**src/rtl/proc_control_unit.sv**
```systemverilog
// proc_control_unit
//   Multi-cycle control unit for the 16-bit processor. Owns the program
//   counter and the instruction register. Fetches from a synchronous ROM,
//   decodes each instruction and sequences the register-file, data-memory
//   and ALU controls.
//
// Ports
//   Clk         rising-edge clock
//   ResetN      asynchronous active-low reset
//   IR_in       instruction-ROM read data (registered ROM, 1-cycle latency)
//   PC_Addr     instruction-ROM address (PC register)
//   IR_out      instruction register (debug)
//   State_out   state encoding (debug)
//   D_Addr      data-memory address
//   D_Wr        data-memory write enable
//   RF_s        RF write-data mux select (1 = data memory, 0 = ALU)
//   RF_W_Addr   RF write address
//   RF_W_en     RF write enable
//   RF_Ra_Addr  RF read port A address (ALU A)
//   RF_Rb_Addr  RF read port B address (ALU B)
//   ALU_sel     ALU op select
//   Halted      high while in Halt
module proc_control_unit #(
  parameter int pc_bits = 8
) (
  input  logic               Clk,
  input  logic               ResetN,
  input  logic [15:0]        IR_in,
  output logic [pc_bits-1:0] PC_Addr,
  output logic [15:0]        IR_out,
  output logic [3:0]         State_out,
  output logic [7:0]         D_Addr,
  output logic               D_Wr,
  output logic               RF_s,
  output logic [3:0]         RF_W_Addr,
  output logic               RF_W_en,
  output logic [3:0]         RF_Ra_Addr,
  output logic [3:0]         RF_Rb_Addr,
  output logic [2:0]         ALU_sel,
  output logic               Halted
);

  localparam logic [3:0] st_init   = 4'd0;
  localparam logic [3:0] st_fetch  = 4'd1;
  localparam logic [3:0] st_decode = 4'd2;
  localparam logic [3:0] st_noop   = 4'd3;
  localparam logic [3:0] st_load_a = 4'd4;
  localparam logic [3:0] st_load_b = 4'd5;
  localparam logic [3:0] st_store  = 4'd6;
  localparam logic [3:0] st_alu    = 4'd7;
  localparam logic [3:0] st_halt   = 4'd8;

  logic [3:0]         state_reg, state_next;
  logic [pc_bits-1:0] pc_reg;
  logic [15:0]        ir_reg;
  logic [3:0]         op;
  logic [2:0]         alu_sel_dec;

  assign op = ir_reg[15:12];

  // State, PC and IR. PC and IR only move at the end of Fetch.
  always_ff @(posedge Clk or negedge ResetN) begin
    if (!ResetN) begin
      state_reg <= st_init;
      pc_reg    <= '0;
      ir_reg    <= '0;
    end else begin
      state_reg <= state_next;
      if (state_reg == st_fetch) begin
        ir_reg <= IR_in;
        pc_reg <= pc_reg + pc_bits'(1);  // wraps silently
      end
    end
  end

  // ALU op select by opcode; zero for anything that is not an ALU op.
  always_comb begin
    alu_sel_dec = 3'd0;
    case (op)
      4'h3:    alu_sel_dec = 3'd1;  // ADD
      4'h4:    alu_sel_dec = 3'd2;  // SUB
      4'h6:    alu_sel_dec = 3'd4;  // XOR
      4'h7:    alu_sel_dec = 3'd5;  // OR
      4'h8:    alu_sel_dec = 3'd6;  // AND
      4'h9:    alu_sel_dec = 3'd7;  // INC
      default: alu_sel_dec = 3'd0;
    endcase
  end

  always_comb begin
    state_next = state_reg;
    case (state_reg)
      st_init:   state_next = st_fetch;
      st_fetch:  state_next = st_decode;
      st_decode: begin
        case (op)
          4'h1:                                   state_next = st_store;
          4'h2:                                   state_next = st_load_a;
          4'h3, 4'h4, 4'h6, 4'h7, 4'h8, 4'h9:     state_next = st_alu;
          4'h5:                                   state_next = st_halt;
          default:                                state_next = st_noop;  // NOOP and undefined
        endcase
      end
      st_load_a: state_next = st_load_b;
      st_noop, st_load_b, st_store, st_alu: state_next = st_fetch;
      st_halt:   state_next = st_halt;
      default:   state_next = st_init;
    endcase
  end

  // Control outputs decoded from state and IR only.
  always_comb begin
    D_Addr     = 8'd0;
    D_Wr       = 1'b0;
    RF_s       = 1'b0;
    RF_W_Addr  = 4'd0;
    RF_W_en    = 1'b0;
    RF_Ra_Addr = 4'd0;
    RF_Rb_Addr = 4'd0;
    ALU_sel    = 3'd0;
    Halted     = 1'b0;
    case (state_reg)
      st_store: begin
        D_Addr     = ir_reg[7:0];
        RF_Ra_Addr = ir_reg[11:8];
        D_Wr       = 1'b1;
      end
      // Synchronous data memory: address held across both load states,
      // the RF capture happens at the end of Load_B.
      st_load_a, st_load_b: begin
        D_Addr    = ir_reg[11:4];
        RF_s      = 1'b1;
        RF_W_Addr = ir_reg[3:0];
        RF_W_en   = (state_reg == st_load_b);
      end
      st_alu: begin
        RF_Ra_Addr = ir_reg[11:8];
        RF_Rb_Addr = ir_reg[7:4];
        RF_W_Addr  = ir_reg[3:0];
        ALU_sel    = alu_sel_dec;
        RF_W_en    = 1'b1;
      end
      st_halt:  Halted = 1'b1;
      default:  ;
    endcase
  end

  assign PC_Addr   = pc_reg;
  assign IR_out    = ir_reg;
  assign State_out = state_reg;

endmodule

```
**config.mk**
```make
export PLATFORM = ihp-sg13g2
export DESIGN_NAME = proc_control_unit
export DESIGN_NICKNAME = d
export VERILOG_FILES = /design/src/rtl/proc_control_unit.sv
export SDC_FILE = /design/constraint.sdc
export NUM_CORES = 1
export LEC_CHECK = 0
export BUFFER_PORTS_ARGS = -buffer_cell sg13g2_buf_2
export CORE_MARGIN = 20
export CORE_UTILIZATION = 40
export DETAILED_ROUTE_END_ITERATION = 8
export PLACE_DENSITY = 0.65
export SYNTH_ARGS = -nofsm -noshare
export SYNTH_HDL_FRONTEND = slang
export SYNTH_SLANG_ARGS = --single-unit
```
**constraint.sdc**
```tcl
create_clock -name Clk -period 1.04 [get_ports Clk]
set_input_delay 0.104 -clock Clk [delete_from_list [all_inputs] [get_ports Clk]]
set_output_delay 0.104 -clock Clk [all_outputs]
set_load 0.01 [all_outputs]
```
* After elaboration in Yosys (flattened, before gate mapping) *
Memories as Yosys holds them, arrays and structs flattened.
Cells that the tools add are included.

storage, ports and cells
  bits in registers = 28
  memory bits (read-only) = 64
  input bits = 18
  output and inout port bits = 55
  logic and storage cells = 35
  memories = 1

memories
  memory           depth  bits a word  read ports  clocked after memory_dff  wr ports  line  RTL
  (no name shown)  16     4            1           0                         0         96    case (op)

operators by class
  add/sub/neg operators = 1
  eq/ne operators = 14
  mux-type cells = 11
  reductions and logical operators = 5

operators with widths
  cell                                                                    number
  4-bit by 3-bit equality test with 1-bit output (second input constant)  7
  4-bit one-hot mux with 5 select lines                                   1
  3-bit one-hot mux with 6 select lines                                   1
  8-bit one-hot mux with 2 select lines                                   1
  4-bit by 2-bit equality test with 1-bit output (second input constant)  3
  4-bit equality test (second input constant)                             3
  4-bit two-way mux                                                       3
  8-bit by 1-bit adder with 8-bit output (second input constant)          1
  5-bit OR reduction                                                      1
  4-bit by 1-bit equality test with 1-bit output (second input constant)  1
  4-bit logical NOT                                                       1
  2-bit OR reduction                                                      2
  1-bit two-way mux                                                       3
  3-bit two-way mux                                                       1
  3-bit OR reduction                                                      1
  1-bit one-hot mux with 2 select lines                                   1

* Longest topological paths before layout *
Gate-level depths: netlist of run 1.

  depth after elaboration = 3
  mapped depth = 5
  depth with buffers taken out = 4

* Worst setup path before layout of run 1 *
Ideal clock, no wire load.

  path kind = reg2reg
  start point = register state_reg[1] (netlist: State_out[1])
  end point = register pc_reg[7] (netlist: PC_Addr[7])
  library setup time = 0.123 ns
  data arrival time = 0.847 ns
  required time = 0.917 ns
  setup slack = 0.070 ns
  stages on the path, launching flop included = 5
  path buffers = 0
  clock period less this slack = 0.970 ns
  path through = dfrbpq_1 nand2b_2 nor4_2 nand4_1 xnor2_1

on the way
  longest elaborated chain between the ends = 1

ends and longest elaborated chain
  what                                            line  RTL
  from (decl)                                     53    logic [3:0] state_reg, state_next;
  from (signal assigned)                          64    state_reg <= st_init;
  from (signal assigned)                          68    state_reg <= state_next;
  4-bit by 1-bit equality test with 1-bit output  69    if (state_reg == st_fetch) begin
  to (signal assigned)                            71    pc_reg <= pc_reg + pc_bits'(1);
  to (decl)                                       54    logic [pc_bits-1:0] pc_reg;

No other way between the ends.
A chain may end at the register's enable or synchronous reset.

* Final worst setup path of run 1 *
  start point = register state_reg[2] (netlist: State_out[2])
  end point = output port ALU_sel[0]

on the way
  longest elaborated chain between the ends = 2

ends and longest elaborated chain
  what                                            line  RTL
  4-bit by 3-bit equality test with 1-bit output  122   case (state_reg)
  3-bit two-way mux                               122
  to (decl)                                       39    output logic [2:0] ALU_sel,

No other way between the ends.

==> impl_metrics.sql, run 1 <==
INSERT INTO impl_metrics (metric_group, metric, value, unit) VALUES
('sta', 'period_needed', '1081', 'ps'),
('critical_path', 'timing.critical_path.fanout_max', '5', ''),
('clock_tree', 'cts_buffers', '5', ''),
('synthesis', 'post_synth_xor_area_fraction', '4.451', '%'),
('hold_path', 'worstHoldPathCells', '2', ''),
('power_and_ir_drop', 'total_leakage_power', '180.5', 'nW'),
('synthesis', 'synth.top_cell.area_share', '52.58', '%'),
('synthesis', 'yosys.area.top_type', 'sg13g2_dfrbpq_1', ''),
('sta', 'final_hold_slack', '88.07', 'ps'),
('die', 'placement_rows', '20', ''),
('detailed_routing', 'route.metal4.wl', '72', 'microns'),
('placement', 'post-dp-hpwl', '5.235', 'mm'),
('sta', 'hold_viol', '0', ''),
('clock_tree', 'ctsHoldBuffers', '0', ''),
('detailed_routing', 'detail_route.wirelength', '6.574', 'mm'),
('global_routing', 'total_congestion_overflow', '0', ''),
('finish', 'n_fill_cell', '322', ''),
('critical_path', 'r2r_setup_slack', '20', 'ps'),
('hold_path', 'min-delay-path-class', 'in -> reg', ''),
('run_status', 'status', 'finished with violations', ''),
('clock_tree', 'clock-sinks', '28', ''),
('synthesis', 'synth_area_leaders', 'sg13g2_dfrbpq_1 53%, sg13g2_mux2_1 12%, sg13g2_and2_1 5.6%, sg13g2_a22oi_1 4.2%, sg13g2_xnor2_1 3.9%', ''),
('sta', 'finalWorstSetupSlack', '-40.86', 'ps'),
('power_and_ir_drop', 'clock_power_share', '7.9', '%'),
('hold_path', 'min_delay_worst_endpoint', 'IR_out[1]', ''),
('synthesis', 'postSynthAreaPerCell', '18.91', 'sq um'),
('sta', 'worstMarginPinSlew', '236.1', 'ps'),
('sta', 'max_freq', '0.9252', 'GHz'),
('finish', 'final-seq-area', '1384', 'sq um'),
('detailed_routing', 'via_count', '1332', ''),
('power_and_ir_drop', 'highest_ir_drop_seen_on_vdd', '0.01038', 'V'),
('clock_tree', 'clock_tree.root_cell', 'sg13g2_buf_4', ''),
('die', 'tap_cells', '0', ''),
('finish', 'final_core_util', '59.25', '%'),
('synthesis', 'netlist_area', '2609', 'sq um'),
('synthesis', 'synthesis.instances', '138', ''),
('clock_tree', 'tritoncts', 'done', ''),
('detailed_routing', 'post-route-drc-count', '0', ''),
('critical_path', 'worstSetupPathType', 'reg -> out', ''),
('critical_path', 'end_kind', 'output port', ''),
('sta', 'grt_setup_unrepaired', 'yes', ''),
('critical_path', 'timing.critical_path.arrival', '980', 'ps'),
('power_and_ir_drop', 'combPwrFrac', '41.7', '%'),
('clock_tree', 'cts-root-to-sink-buffers', '2', ''),
('power_and_ir_drop', 'power_density', '1398', 'nW/um^2'),
('finish', 'multi_input_comb_area', '1150', 'sq um'),
('clock_tree', 'insertion_delay', '200', 'ps'),
('placement', 'port_buffers', '72', ''),
('critical_path', 'worst-endpoint-required', '940', 'ps'),
('finish', 'drive_gt1_share', '43.93', '%'),
('global_routing', 'grt_util_all_layers', '6.136', '%'),
('die', 'floorplan.die.width', '120.8', 'microns'),
('finish', 'diodes', '0', ''),
('synthesis', 'ys_types', '28', ''),
('sta', 'finalSetupViolations', '10', ''),
('detailed_routing', 'vias_per_cell', '5.573', ''),
('synthesis', 'synth_seq_cells', '28', ''),
('clock_tree', 'cts_htree_levels', '2', ''),
('detailed_routing', 'drt_iter0_markers', '75', ''),
('die', 'core_region_area', '6060', 'sq um'),
('clock_tree', 'cts_clk_pin_slew_worst_paths', '50', 'ps'),
('global_routing', 'number_of_global_route_vias_before_repair', '1426', ''),
('finish', 'most-common-layout-cells', '75 x sg13g2_buf_2, 22 x sg13g2_buf_1, 21 x sg13g2_dfrbpq_1', ''),
('synthesis', 'post_synthesis_simple_gate_area_fraction', '19.54', '%'),
('critical_path', 'r2r.worst_path.cells', '4', ''),
('die', 'die_height', '120.8', 'microns'),
('power_and_ir_drop', 'p_sw_share', '30.18', '%'),
('flow_run', 'maxCapViolCount', '0', ''),
('synthesis', 'synth.net_count', '156', ''),
('finish', 'num-nets-final', '259', ''),
('run_status', 'violations', 'negative setup slack', '');
==> cell type report <==
type	instances	area share, %
Clock buffer	5	2.021
Inverter	9	1.364
Multi-Input combinational cell	96	32.04
Sequential cell	28	38.55
Timing Repair Buffer	101	26.02
==> power by group through the flow <==
stage               clock (W)  combinational [W]  sequential [W]
floorplan                   0            0.00115         0.00254
global placement            0            0.00194         0.00251
detailed placement          0            0.00197         0.00254
CTS                  0.000405            0.00204         0.00252
global route         0.000440            0.00227         0.00259
finish               0.000397            0.00209         0.00253
==> metrics by stage <==
stage                     worst slack (ps)  cells  power [W]  setup TNS [ps]  instance area, sq um
after floorplan                      69.83    138   0.003690               0                  2609
after global placement               88.81    225   0.004458               0                  3368
after detailed placement             31.39    225   0.004510               0                  3368
after CTS                           -57.69    234   0.004961          -518.1                  3500
after global routing                -115.9    239   0.005294           -1484                  3591
final                               -40.86    239   0.005021          -164.2                  3591
==> synth_stat cells <==
| library cell | instances |
|---|---|
| sg13g2_nand2b_1 | 4 |
| sg13g2_nor2b_1 | 4 |
| sg13g2_a22oi_1 | 10 |
| sg13g2_mux2_1 | 17 |
| sg13g2_dfrbpq_1 | 28 |
| sg13g2_nand2_1 | 4 |
| sg13g2_nand2b_2 | 1 |
| sg13g2_buf_8 | 1 |
| sg13g2_buf_4 | 2 |
| sg13g2_nor3_2 | 1 |
| sg13g2_and3_1 | 1 |
| sg13g2_nor2_2 | 2 |
| sg13g2_nand3_1 | 3 |
| sg13g2_and2_1 | 16 |
| sg13g2_nor4_2 | 1 |
| sg13g2_nand4_1 | 4 |
| sg13g2_xor2_1 | 1 |
| sg13g2_or2_1 | 2 |
| sg13g2_xnor2_1 | 7 |
| sg13g2_o21ai_1 | 3 |
| sg13g2_buf_1 | 2 |
| sg13g2_nor4_1 | 1 |
| sg13g2_nor2_1 | 6 |
| sg13g2_nor3_1 | 2 |
| sg13g2_a221oi_1 | 1 |
| sg13g2_a21oi_1 | 4 |
| sg13g2_inv_1 | 9 |
| sg13g2_or3_2 | 1 |
==> repair_timing <==
action | CTS | global route
setup buffers | 5 | 6
pin swaps | 2 | 10
resized for setup | 8 | 12
endpoints found under the setup margin | 24 | 26
==> flip-flops by register name, summed over array words and instances (netlist names) <==
register	flops
State_out	4
PC_Addr	8
IR_out	16
==> worst max-delay path: stages (launching register included) <==
cell and delay [ps]:
sg13g2_dfrbpq_2 210, sg13g2_nor2b_2 110, sg13g2_and2_2 120, sg13g2_and2_2 130
sg13g2_and3_1 130, sg13g2_buf_2 90
==> per-layer routing <==
metal | GRT usage (%) | share of wire, % | vias up
Metal1 | - | - | 701
Metal2 | 15.16 | 52 | 612
Metal3 | 10.01 | 46 | 19
Metal4 | 0 | 1.1 | 0
Metal5 | 0 | 0 | -
==> logic make-up (layout without fill, tap and decap cells) <==
kind of cell	count (synthesis)	in the layout
simple gates	53	53
xor+xnor	8	8
compound gates	18	18
buf+inv	14	115
flops	28	28
mux	17	17
==> worst max path at each step <==
stage	start	end	slack, ps	depth (start not counted)
floorplan	State_out[1]	PC_Addr[7]	70	4
global placement	PC_Addr[2]	PC_Addr[7]	90	4
detailed placement	State_out[1]	PC_Addr[7]	30	4
CTS	State_out[2]	D_Addr[4]	-60	7
global route	State_out[2]	ALU_sel[0]	-120	5
finish	State_out[2]	ALU_sel[0]	-40	5
Power figures use the tool's default switching activity.
==> inputs of run 2 (changes only) <==
- clock period: 1.04 -> 1.4 ns (I/O delays scaled with it)
==> impl_metrics.sql, run 2 (same netlist as run 1, synthesis figures left out) <==
INSERT INTO impl_metrics (metric_group, metric, value, unit) VALUES
('power_and_ir_drop', 'highest_ir_drop_seen_on_vdd', '0.004588', 'V'),
('placement', 'port_buffers', '72', ''),
('clock_tree', 'clock_tree.root_cell', 'sg13g2_buf_4', ''),
('placement', 'gp_congestion', '0.6003', ''),
('hold_path', 'min-delay-path-class', 'in -> reg', ''),
('sta', 'period_needed', '1319', 'ps'),
('clock_tree', 'ctsHoldBuffers', '0', ''),
('critical_path', 'worst-endpoint-required', '1260', 'ps'),
('critical_path', 'start_kind', 'register', ''),
('power_and_ir_drop', 'power_density', '1061', 'nW/um^2'),
('detailed_routing', 'via_count', '1310', ''),
('power_and_ir_drop', 'post-layout-total-power', '0.003597', 'W'),
('finish', 'drive_gt1_share', '38.67', '%'),
('global_routing', 'number_of_global_route_vias_before_repair', '1375', ''),
('sta', 'hold_viol', '0', ''),
('detailed_routing', 'vias_per_cell', '5.822', ''),
('detailed_routing', 'drt_iter0_markers', '43', ''),
('die', 'design.die.area', '14580', 'sq um'),
('die', 'floorplan.die.width', '120.8', 'microns'),
('sta', 'totalNegativeSetupSlack', '0', 'ps'),
('sta', 'grt_setup_unrepaired', 'no', ''),
('critical_path', 'timing.critical_path.arrival', '1180', 'ps'),
('placement', 'post-dp-hpwl', '5.399', 'mm'),
('global_routing', 'grt_util_all_layers', '6.215', '%'),
('global_routing', 'number_of_antenna_violations_at_the_first_check_in_global_routing', '0', ''),
('die', 'floorplan.initialDensity', '43.05', '%'),
('run_status', 'status', 'finished, final reports clean', ''),
('die', 'die_height', '120.8', 'microns'),
('sta', 'finalSetupViolations', '0', ''),
('flow_run', 'maxCapViolCount', '0', ''),
('critical_path', 'worstSetupPathType', 'reg -> out', ''),
('finish', 'largest_register_ffs', '16', ''),
('clock_tree', 'cts_buffers', '5', ''),
('clock_tree', 'cts_htree_levels', '2', ''),
('die', 'io_pins', '73', ''),
('sta', 'period_share', '94.23', '%'),
('detailed_routing', 'post-route-drc-count', '0', ''),
('detailed_routing', 'postRouteAntennaNets', '0', ''),
('sta', 'max_fanout_violation_count', '0', ''),
('power_and_ir_drop', 'total_leakage_power', '186.0', 'nW'),
('die', 'placement_rows', '20', ''),
('critical_path', 'r2r_setup_slack', '230', 'ps'),
('finish', 'area_growth', '29.90', '%'),
('sta', 'finalMaxSlewViolations', '0', ''),
('clock_tree', 'clock-sinks', '28', ''),
('detailed_routing', 'first_pass_iters', '4', ''),
('clock_tree', 'cts_clk_pin_slew_worst_paths', '50', 'ps'),
('sta', 'clock_skew', '7.504', 'ps'),
('die', 'tap_cells', '0', ''),
('clock_tree', 'cts-root-to-sink-buffers', '2', ''),
('critical_path', 'timing.critical_path.fanout_max', '7', ''),
('clock_tree', 'insertion_delay', '200', 'ps'),
('sta', 'max-slew-margin-rel', '90.68', '%'),
('finish', 'layout.cells.most_common', 'sg13g2_buf_2', ''),
('sta', 'worstMarginPinSlew', '233.7', 'ps'),
('finish', 'most-common-layout-cells', '73 x sg13g2_buf_2, 28 x sg13g2_dfrbpq_1, 17 x sg13g2_mux2_1', ''),
('global_routing', 'total_congestion_overflow', '0', ''),
('global_routing', 'first_pass_grt_wire_length', '9.597', 'mm'),
('die', 'core_region_area', '6060', 'sq um'),
('finish', 'num-nets-final', '245', ''),
('finish', 'diodes', '0', ''),
('clock_tree', 'tritoncts', 'done', ''),
('detailed_routing', 'wire_per_inst', '29.00', 'microns'),
('global_routing', 'largest_net_degree_at_the_start_of_global_routing', '9', ''),
('critical_path', 'end_kind', 'output port', ''),
('detailed_routing', 'detail_route.wirelength', '6.525', 'mm'),
('sta', 'max_freq', '0.7580', 'GHz');
## run 2: cell types whose count changed in the layout (fill, tap and decap cells not counted), sizes merged
cell	change
buf	-14
## run 2: worst max-delay path, stage by stage, from the launching register on
cell and delay [ps]:
sg13g2_dfrbpq_1 270, sg13g2_nor2b_2 160, sg13g2_and2_1 160, sg13g2_and2_2 170, sg13g2_and3_1 130, sg13g2_buf_2 90
## run 2: report_power, final
group,switching (W),internal [W],total [W]
clock network,0.000160,0.000132,0.000292
registers,0.000297,0.00160,0.00190
logic,0.000654,0.000755,0.00141
## run 2: area by class of cell
type / instances / area (sq um)
fill: 336 / 2671
timing repair buffer: 87 / 763.9
multi-input combinational: 96 / 1132
inverter: 9 / 48.99
clock buffer: 5 / 72.58
sequential: 28 / 1372
## run 2: final timing paths
kind,depth (start not counted),start,end
worst max-delay path,5,State_out[2],ALU_sel[0]
worst min-delay path,2,IR_in[14],IR_out[14]
worst max register to register,4,State_out[3],IR_out[3]
worst min register to register,1,PC_Addr[7],PC_Addr[7]
max in group asynchronous,2,ResetN,PC_Addr[1]
min in group asynchronous,1,ResetN,IR_out[0]
## run 2: metrics by stage
stage	utilization, %	area (sq um)	instances	hold WS, ps	setup slack [ps]
finish	55.93	3389	225	127.7	80.73
global route	55.93	3389	225	114.3	15.62
CTS	55.72	3377	225	120.8	11.68
detailed placement	54.52	3304	220	272.9	252.2
global placement	54.52	3304	220	269.4	267.1
floorplan	-	2609	138	237.0	429.8
## run 2: layer usage
metal	share of wire (%)	routed length (microns)	vias up	GRT usage [%]
Metal1	-	-	676	-
Metal2	53	3447	618	15.10
Metal3	46	3017	16	10.33
Metal4	0.92	60	0	0
Metal5	0	0	-	0
## run 2: what timing repair did
action                     in CTS  in global routing
setup endpoints to repair       0                 12
setup buffers                   0                  0
resized for setup               0                  4
